`config.mk`:
```
export PLATFORM = ihp-sg13g2
export DESIGN_NAME = phy_send
export DESIGN_NICKNAME = d
export VERILOG_FILES = /design/src/rtl/phy_send.sv
export SDC_FILE = /design/constraint.sdc
export NUM_CORES = 1
export LEC_CHECK = 0
export ABC_CLOCK_PERIOD_IN_PS = 1250
export BUFFER_PORTS_ARGS = -buffer_cell sg13g2_buf_1
export CORE_ASPECT_RATIO = 1.4
export CORE_MARGIN = 25
export CORE_UTILIZATION = 45
export DETAILED_ROUTE_END_ITERATION = 16
export PLACE_DENSITY = 0.78
export SYNTH_ARGS = -nofsm -noshare
export SYNTH_HDL_FRONTEND = slang
export SYNTH_SLANG_ARGS = --single-unit
```
`constraint.sdc`:
```
create_clock -name clock -period 1.25 [get_ports clock]
set_input_delay 0.125 -clock clock [delete_from_list [all_inputs] [get_ports clock]]
set_output_delay 0.125 -clock clock [all_outputs]
set_load 0.1 [all_outputs]
```
`src/rtl/phy_send.sv`:
```
`default_nettype none
// ============================================================================
// Module   : phy_send
// Brief    : Transmit framer. Adds preamble and SFD, pads short frames, and
//            enforces the inter-packet gap. Define PHY_SEND_FCS_EN to append
//            the Ethernet CRC-32 FCS.
// Revision : 1.0 - initial release
// ============================================================================
module phy_send #(
    parameter int MIN_PAYLOAD = 60,
    parameter int IFG_BYTES   = 12
) (
    input  logic       clock,
    input  logic       reset_n,
    input  logic [7:0] tx_data,
    input  logic       tx_valid,
    input  logic       tx_last,
    output logic       tx_ready,
    output logic [7:0] phy_tx_data,
    output logic       phy_tx_valid,
    output logic       busy,
    output logic       tx_underrun
);

    localparam logic [2:0]  c_st_idle     = 3'd0;
    localparam logic [2:0]  c_st_preamble = 3'd1;
    localparam logic [2:0]  c_st_sfd      = 3'd2;
    localparam logic [2:0]  c_st_payload  = 3'd3;
    localparam logic [2:0]  c_st_pad      = 3'd4;
    localparam logic [2:0]  c_st_ifg      = 3'd6;
`ifdef PHY_SEND_FCS_EN
    localparam logic [2:0]  c_st_fcs      = 3'd5;
    localparam logic [2:0]  c_st_post     = c_st_fcs;
`else
    localparam logic [2:0]  c_st_post     = c_st_ifg;
`endif

    localparam logic [7:0]  c_preamble_byte = 8'h55;
    localparam logic [7:0]  c_sfd_byte      = 8'hD5;
    localparam logic [10:0] c_count_max     = 11'h7FF;
    localparam logic [10:0] c_min_payload   = 11'(MIN_PAYLOAD);
    localparam logic [10:0] c_ifg_last      = 11'(IFG_BYTES - 1);

    logic [2:0]  r_state;
    logic [2:0]  r_pcnt;
    logic [10:0] r_count;
    logic [7:0]  r_phy_data;
    logic        r_phy_valid;
    logic        r_tx_ready;
    logic        r_busy;
    logic        r_underrun;

    logic        w_accept;
    logic [10:0] w_count_inc;

    assign w_accept    = r_tx_ready & tx_valid;
    assign w_count_inc = (r_count == c_count_max) ? r_count : r_count + 11'd1;

`ifdef PHY_SEND_FCS_EN
    logic [31:0] r_crc;
    logic [7:0]  w_fcs_byte;

    function automatic logic [31:0] crc_next(input logic [31:0] crc, input logic [7:0] data);
        logic [31:0] c;
        c = crc ^ {24'd0, data};
        for (int i = 0; i < 8; i++) begin
            c = c[0] ? ((c >> 1) ^ 32'hEDB8_8320) : (c >> 1);
        end
        return c;
    endfunction

    assign w_fcs_byte = ~r_crc[7:0];

    // CRC is reloaded throughout the preamble so it holds the seed in the SFD
    // cycle; during FCS it shifts down so the low byte is always next out.
    always_ff @(posedge clock) begin
        if (!reset_n) begin
            r_crc <= 32'hFFFF_FFFF;
        end else begin
            case (r_state)
                c_st_preamble: r_crc <= 32'hFFFF_FFFF;
                c_st_sfd, c_st_payload: begin
                    if (w_accept) r_crc <= crc_next(r_crc, tx_data);
                end
                c_st_pad: r_crc <= crc_next(r_crc, 8'h00);
                c_st_fcs: r_crc <= {8'h00, r_crc[31:8]};
                default: r_crc <= r_crc;
            endcase
        end
    end
`endif

    always_ff @(posedge clock) begin
        if (!reset_n) begin
            r_state     <= c_st_idle;
            r_pcnt      <= 3'd0;
            r_count     <= 11'd0;
            r_phy_data  <= 8'h00;
            r_phy_valid <= 1'b0;
            r_tx_ready  <= 1'b0;
            r_busy      <= 1'b0;
            r_underrun  <= 1'b0;
        end else begin
            r_underrun <= 1'b0;
            case (r_state)
                c_st_idle: begin
                    if (tx_valid) begin
                        r_state     <= c_st_preamble;
                        r_phy_data  <= c_preamble_byte;
                        r_phy_valid <= 1'b1;
                        r_busy      <= 1'b1;
                        r_pcnt      <= 3'd0;
                    end
                end
                c_st_preamble: begin
                    if (r_pcnt == 3'd6) begin
                        r_state    <= c_st_sfd;
                        r_phy_data <= c_sfd_byte;
                        r_tx_ready <= 1'b1;
                        r_count    <= 11'd0;
                    end else begin
                        r_phy_data <= c_preamble_byte;
                        r_pcnt     <= r_pcnt + 3'd1;
                    end
                end
                c_st_sfd, c_st_payload: begin
                    if (tx_valid) begin
                        r_phy_data <= tx_data;
                        r_count    <= w_count_inc;
                        r_state    <= c_st_payload;
                        if (tx_last) begin
                            r_tx_ready <= 1'b0;
                            r_pcnt     <= 3'd0;
                            if (w_count_inc < c_min_payload) begin
                                r_state <= c_st_pad;
                            end else begin
                                r_state <= c_st_post;
                                r_count <= 11'd0;
                            end
                        end
                    end else begin
                        // Upstream stalled: abandon the frame without pad or FCS.
                        r_phy_data  <= 8'h00;
                        r_phy_valid <= 1'b0;
                        r_tx_ready  <= 1'b0;
                        r_underrun  <= 1'b1;
                        r_count     <= 11'd0;
                        r_state     <= c_st_ifg;
                    end
                end
                c_st_pad: begin
                    r_phy_data <= 8'h00;
                    r_count    <= w_count_inc;
                    if (w_count_inc >= c_min_payload) begin
                        r_state <= c_st_post;
                        r_count <= 11'd0;
                        r_pcnt  <= 3'd0;
                    end
                end
`ifdef PHY_SEND_FCS_EN
                c_st_fcs: begin
                    r_phy_data <= w_fcs_byte;
                    r_pcnt     <= r_pcnt + 3'd1;
                    if (r_pcnt == 3'd3) begin
                        r_state <= c_st_ifg;
                        r_count <= 11'd0;
                    end
                end
`endif
                c_st_ifg: begin
                    r_phy_data  <= 8'h00;
                    r_phy_valid <= 1'b0;
                    r_count     <= r_count + 11'd1;
                    if (r_count == c_ifg_last) begin
                        r_state <= c_st_idle;
                        r_busy  <= 1'b0;
                        r_count <= 11'd0;
                    end
                end
                default: begin
                    r_state <= c_st_idle;
                end
            endcase
        end
    end

    assign tx_ready     = r_tx_ready;
    assign phy_tx_data  = r_phy_data;
    assign phy_tx_valid = r_phy_valid;
    assign busy         = r_busy;
    assign tx_underrun  = r_underrun;

endmodule
`default_nettype wire
```
==> results of run 1 <==
[Yosys cell counts, types with 5 or more instances]
cell / number / area share (%)
a21oi_1: 26 / 7.3
a221oi_1: 6 / 2.7
nand2_1: 24 / 5.4
nor2_1: 18 / 4.1
nand2b_1: 7 / 2.0
nand3b_1: 5 / 2.0
nor3_1: 5 / 1.4
and2_1: 13 / 3.7
nand3_1: 11 / 3.1
dfrbpq_1: 29 / 44
nand4_1: 8 / 2.7
inv_1: 8 / 1.4
buf_1: 6 / 1.4
nor2b_1: 9 / 2.5
o21ai_1: 17 / 4.8
a22oi_1: 5 / 1.7
[repair_timing]
item                       CTS  global route
setup buffers                0             6
resized for setup            0             4
setup endpoints to repair    0            14
hold buffers                 0             0
[cell families after synthesis]
| logic type | after synthesis | synth area share (%) |
|---|---|---|
| AO/OA/AOI/OAI | 56 | 17.3 |
| XOR/XNOR | 5 | 2.25 |
| buffers and inverters | 17 | 3.72 |
| flip-flops | 29 | 44.1 |
| multiplexers | 2 | 1.13 |
| other | 1 | 0.225 |
| AND/OR/NAND/NOR | 111 | 31.2 |
[power by group through the flow]
stage	registers (W)	clock network, W	logic (W)
floorplan	0.00152	0	0.000238
CTS	0.00138	0.000508	0.000480
finish	0.00138	0.000494	0.000493
global route	0.00139	0.000558	0.000540
detailed placement	0.00139	0	0.000478
global placement	0.00139	0	0.000471
[path summary, 6_finish.rpt]
path                                  from        endpoint  depth (start not counted)
worst max register to register  r_count[2]      r_count[9]                          6
worst min register to register        busy            busy                          2
worst max-delay path            r_count[2]      r_count[9]                          6
worst min-delay path            tx_data[5]  phy_tx_data[5]                          3
[per-stage QoR]
step / area [sq um] / hold slack, ns / std cells
final: 3930 / 0.0756 / 310
after global routing: 3930 / 0.0621 / 310
after CTS: 3870 / 0.0689 / 304
after detailed placement: 3720 / 0.298 / 292
after global placement: 3720 / 0.301 / 292
after floorplan: 3420 / 0.184 / 249
[area by class of cell]
class / count / area, sq um / area share (%)
timing repair buffer: 58 / 428 / 10.9
clock buffer: 9 / 131 / 3.33
sequential: 29 / 1420 / 36.2
inverter: 8 / 43.5 / 1.11
multi-input combinational: 174 / 1670 / 42.7
clock inverter: 3 / 16.3 / 0.416
tie: 29 / 210 / 5.36
[state kept, by name (all words and copies together), names as in the netlist]
| register | count |
|---|---|
| r_count | 11 |
| phy_tx_data | 8 |
| r_pcnt | 3 |
| r_state | 3 |
| busy | 1 |
| phy_tx_valid | 1 |
| tx_ready | 1 |
| tx_underrun | 1 |
[worst max-delay path: stages, from the launching register on]
cell      delay, ns
dfrbpq_1       0.23
and4_1         0.21
buf_2          0.14
nand4_1        0.14
xnor2_1        0.13
a221oi_1       0.16
nor2_1         0.05
[routing by layer]
layer / part of all wire [%] / track usage (%)
Metal5: 0 / 0
Metal4: 4.6 / 0.0522
Metal3: 39 / 7.30
Metal2: 57 / 15.3
==> impl_metrics.env, run 1 <==
export IMPL_status="completed"
export IMPL_worst_pin_slew_ns=0.428
export IMPL_drt_iter0_markers=171
export IMPL_fin_nets=321
export IMPL_clk_latency_ns=0.23
export IMPL_min_period_ns=1.18
export IMPL_first_pass_iters=4
export IMPL_wire_per_inst_um=21.4
export IMPL_clock_sinks=29
export IMPL_dieArea_sq_um=18200
export IMPL_grt_max_degree=9
export IMPL_drc=0
export IMPL_fill_cells=414
export IMPL_syn_inst=221
export IMPL_die_h_um=150
export IMPL_leakagePower_nw=202
export IMPL_critPathRequiredTime_ns=1.36
export IMPL_core_area_sq_um=6980
export IMPL_wirelength_metal2_um=3760
export IMPL_io_buffer_count=23
export IMPL_grtUsageTotal_pct=5.42
export IMPL_syn2layout_area_growth_pct=22.0
export IMPL_drv_slew=0
export IMPL_final_common_cell="buf_1"
export IMPL_powerDensity_nw_per_um2=603
export IMPL_grt_pass1_vias=1720
export IMPL_fmax_ghz=0.849
export IMPL_fin_crit_sh_pct=94.3
export IMPL_p_switching_w=0.000612
export IMPL_grt_pass1_wl_um=10500
export IMPL_internal_power_w=0.00176
export IMPL_htree_num_levels=3
export IMPL_r2r_slack_ns=0.07
export IMPL_ir_worst_vdd_mv=14.4
export IMPL_power_w=0.00237
export IMPL_taps=0
export IMPL_wl_um=6640
export IMPL_wl_metal3_um=2570
export IMPL_clock_path_buffers=2
export IMPL_io_pins=24
export IMPL_synthFlopType="dfrbpq_1"
export IMPL_pwr_share_clk_pct=20.9
export IMPL_synth_cell_types=29
export IMPL_swShare_pct=25.8
export IMPL_metal4_length_um=303
export IMPL_setup_slack_ns=0.0717
export IMPL_synth_seq_cells=29
export IMPL_hp_class="primary input to flop"
export IMPL_cap_violations=0
export IMPL_synth_seq_area_share_pct=44.1
export IMPL_path_max_fanout=7
export IMPL_globalplace_congestion=0.480
export IMPL_start_util_pct=46.1
export IMPL_cp_end_kind="flop"
export IMPL_place_hpwl_um=5270
export IMPL_final_hold_violation_count=0
export IMPL_ant_nets=0
export IMPL_setup_viol=0
export IMPL_yosys_warnings=1
export IMPL_syn_area_sq_um=3220
export IMPL_synth_area_per_cell_sq_um=14.6
export IMPL_clock_skew_ns=0.00465
export IMPL_final_util_pct=56.2
export IMPL_cts_root_buf="buf_4"
export IMPL_drv_fanout=0
export IMPL_fp_dieW_um=121
export IMPL_cts_tree="built"
export IMPL_crit_type="flop to flop"
export IMPL_p_seq_share_pct=58.3
export IMPL_via_per_inst=5.86
export IMPL_grt_overflow=0
export IMPL_max_slew_margin_rel_pct=82.9
export IMPL_crit_path_start_kind="flop"
export IMPL_cp_arrival_ns=1.29
export IMPL_tns_ns=0
export IMPL_cts_buffers=9
export IMPL_path_clk_slew_ns=0.04
export IMPL_comb_power_share_pct=20.8
export IMPL_dp_slack_ns=0.0396
export IMPL_drive_gt1_share_pct=5.48
export IMPL_diodes=0
export IMPL_rows=26
export IMPL_grt_antenna_before_repair=0
export IMPL_vias=1816
export IMPL_mostFrequentLayoutCells="54 x buf_1, 29 x tiehi, 28 x dfrbpq_1, 26 x a21oi_1, 24 x nand2_1"
Note: power is estimated with default switching activity, not from simulation.
==> inputs of run 2 (changes only) <==
--- a/config.mk
+++ b/config.mk
@@ -11,7 +11,8 @@
 export CORE_MARGIN = 25
 export CORE_UTILIZATION = 45
 export DETAILED_ROUTE_END_ITERATION = 16
-export PLACE_DENSITY = 0.78
+export GPL_ROUTABILITY_DRIVEN = 0
+export PLACE_DENSITY_LB_ADDON = 0.1
 export SYNTH_ARGS = -nofsm -noshare
 export SYNTH_HDL_FRONTEND = slang
 export SYNTH_SLANG_ARGS = --single-unit
==> impl_metrics.env, run 2 (same netlist as run 1, synthesis figures left out) <==
export IMPL_status="completed"
export IMPL_rsz0062_at_grt="false"
export IMPL_final_util_pct=56.1
export IMPL_vias=1821
export IMPL_drt_iter0_markers=146
export IMPL_die_h_um=150
export IMPL_ir_worst_vdd_mv=6.87
export IMPL_clock_sinks=29
export IMPL_ant_nets=0
export IMPL_cp_end_kind="flop"
export IMPL_io_pins=24
export IMPL_dp_slack_ns=0.0194
export IMPL_wl_um=6640
export IMPL_max_slew_margin_rel_pct=82.9
export IMPL_drv_slew=0
export IMPL_start_util_pct=46.1
export IMPL_final_hold_violation_count=0
export IMPL_min_period_ns=1.16
export IMPL_place_hpwl_um=5200
export IMPL_clock_path_buffers=2
export IMPL_cts_tree="built"
export IMPL_cts_root_buf="buf_4"
export IMPL_rows=26
export IMPL_fp_dieW_um=121
export IMPL_taps=0
export IMPL_powerDensity_nw_per_um2=608
export IMPL_via_per_inst=5.91
export IMPL_fin_crit_sh_pct=92.6
export IMPL_fmax_ghz=0.864
export IMPL_tns_ns=0
export IMPL_crit_path_start_kind="flop"
export IMPL_setup_slack_ns=0.0921
export IMPL_mostFrequentLayoutCells="51 x buf_1, 29 x tiehi, 28 x dfrbpq_1, 26 x a21oi_1, 24 x nand2_1"
export IMPL_fin_nets=319
export IMPL_drc=0
export IMPL_grt_pass1_wl_um=10900
export IMPL_cts_buffers=9
export IMPL_setup_viol=0
export IMPL_path_max_fanout=5
export IMPL_cap_violations=0
export IMPL_wire_per_inst_um=21.5
export IMPL_htree_num_levels=3
export IMPL_detailed_place_area_sq_um=3730
export IMPL_clock_skew_ns=0.00665
export IMPL_cp_arrival_ns=1.25
export IMPL_holdBufCountCts=0
export IMPL_grt_overflow=0
export IMPL_path_clk_slew_ns=0.04
export IMPL_io_buffer_count=23
export IMPL_first_pass_iters=4
export IMPL_leakagePower_nw=203
export IMPL_critPathRequiredTime_ns=1.34
export IMPL_grt_pass1_vias=1792
export IMPL_final_common_cell="buf_1"
export IMPL_grtUsageTotal_pct=5.52
export IMPL_grt_max_degree=9
export IMPL_hp_class="primary input to flop"
export IMPL_drv_fanout=0
export IMPL_diodes=0
export IMPL_core_area_sq_um=6980
export IMPL_syn2layout_area_growth_pct=21.8
export IMPL_dieArea_sq_um=18200
export IMPL_crit_type="flop to flop"
export IMPL_clk_latency_ns=0.22
export IMPL_largest_register_ffs=11
export IMPL_power_w=0.00238
export IMPL_worst_pin_slew_ns=0.430
export IMPL_finish_instance_area_sq_um=3920
export IMPL_max_flop_register="r_count"
export IMPL_grt_antenna_before_repair=0
export IMPL_drive_gt1_share_pct=5.84
## run 2: changes by cell type in the layout (fill, tap and decap cells not counted), sizes merged
| cell | previous run | this run |
|---|---|---|
| buf | 67 | 65 |
## run 2: where the power goes
part | internal [W] | switching, W | total (W)
Sequential | 0.00134 | 0.0000367 | 0.00138
Clock | 0.000270 | 0.000239 | 0.000509
Combinational | 0.000141 | 0.000351 | 0.000493
## run 2: per-layer routing
| metal | wire [um] | share of wire [%] | global-route usage [%] |
|---|---|---|---|
| Metal2 | 3830 | 58 | 15.4 |
| Metal3 | 2510 | 38 | 7.58 |
| Metal4 | 297 | 4.5 | 0 |
| Metal5 | 0 | 0 | 0 |
## run 2: path summary, 6_finish.rpt
| path | from | slack (ns) | cells after the start | end |
|---|---|---|---|---|
| worst max-delay path | r_count[7] | 0.09 | 6 | r_pcnt[0] |
| worst min-delay path | tx_data[3] | 0.08 | 3 | phy_tx_data[3] |
| worst max register to register | r_count[7] | 0.09 | 6 | r_pcnt[0] |
| worst min register to register | busy | 0.31 | 2 | busy |
## run 2: timing repair
action / in CTS / in global routing
setup endpoints to repair: 0 / 14
gates resized for setup: 0 / 4
setup buffers: 0 / 3
## run 2: cell type report
cell class / count / area [sq um]
clock buffer: 9 / 131
clock inverter: 3 / 16.3
fill: 404 / 3060
inverter: 8 / 43.5
multi-input combinational: 174 / 1670
sequential: 29 / 1420
tie: 29 / 210
timing repair buffer: 56 / 421
## run 2: worst max-delay path, cell delays in order (launching register included)
cell,delay (ns)
dfrbpq_1,0.22
nor4_1,0.16
nor2b_2,0.16
buf_1,0.12
nand4_1,0.14
and3_1,0.15
a21oi_1,0.09
## run 2: per-stage QoR
stage          std cells  hold WS, ns
2_1_floorplan        249        0.184
3_3_place_gp         293        0.300
3_5_place_dp         293        0.304
4_1_cts              305       0.0666
5_1_grt              308       0.0643
6_report             308       0.0770
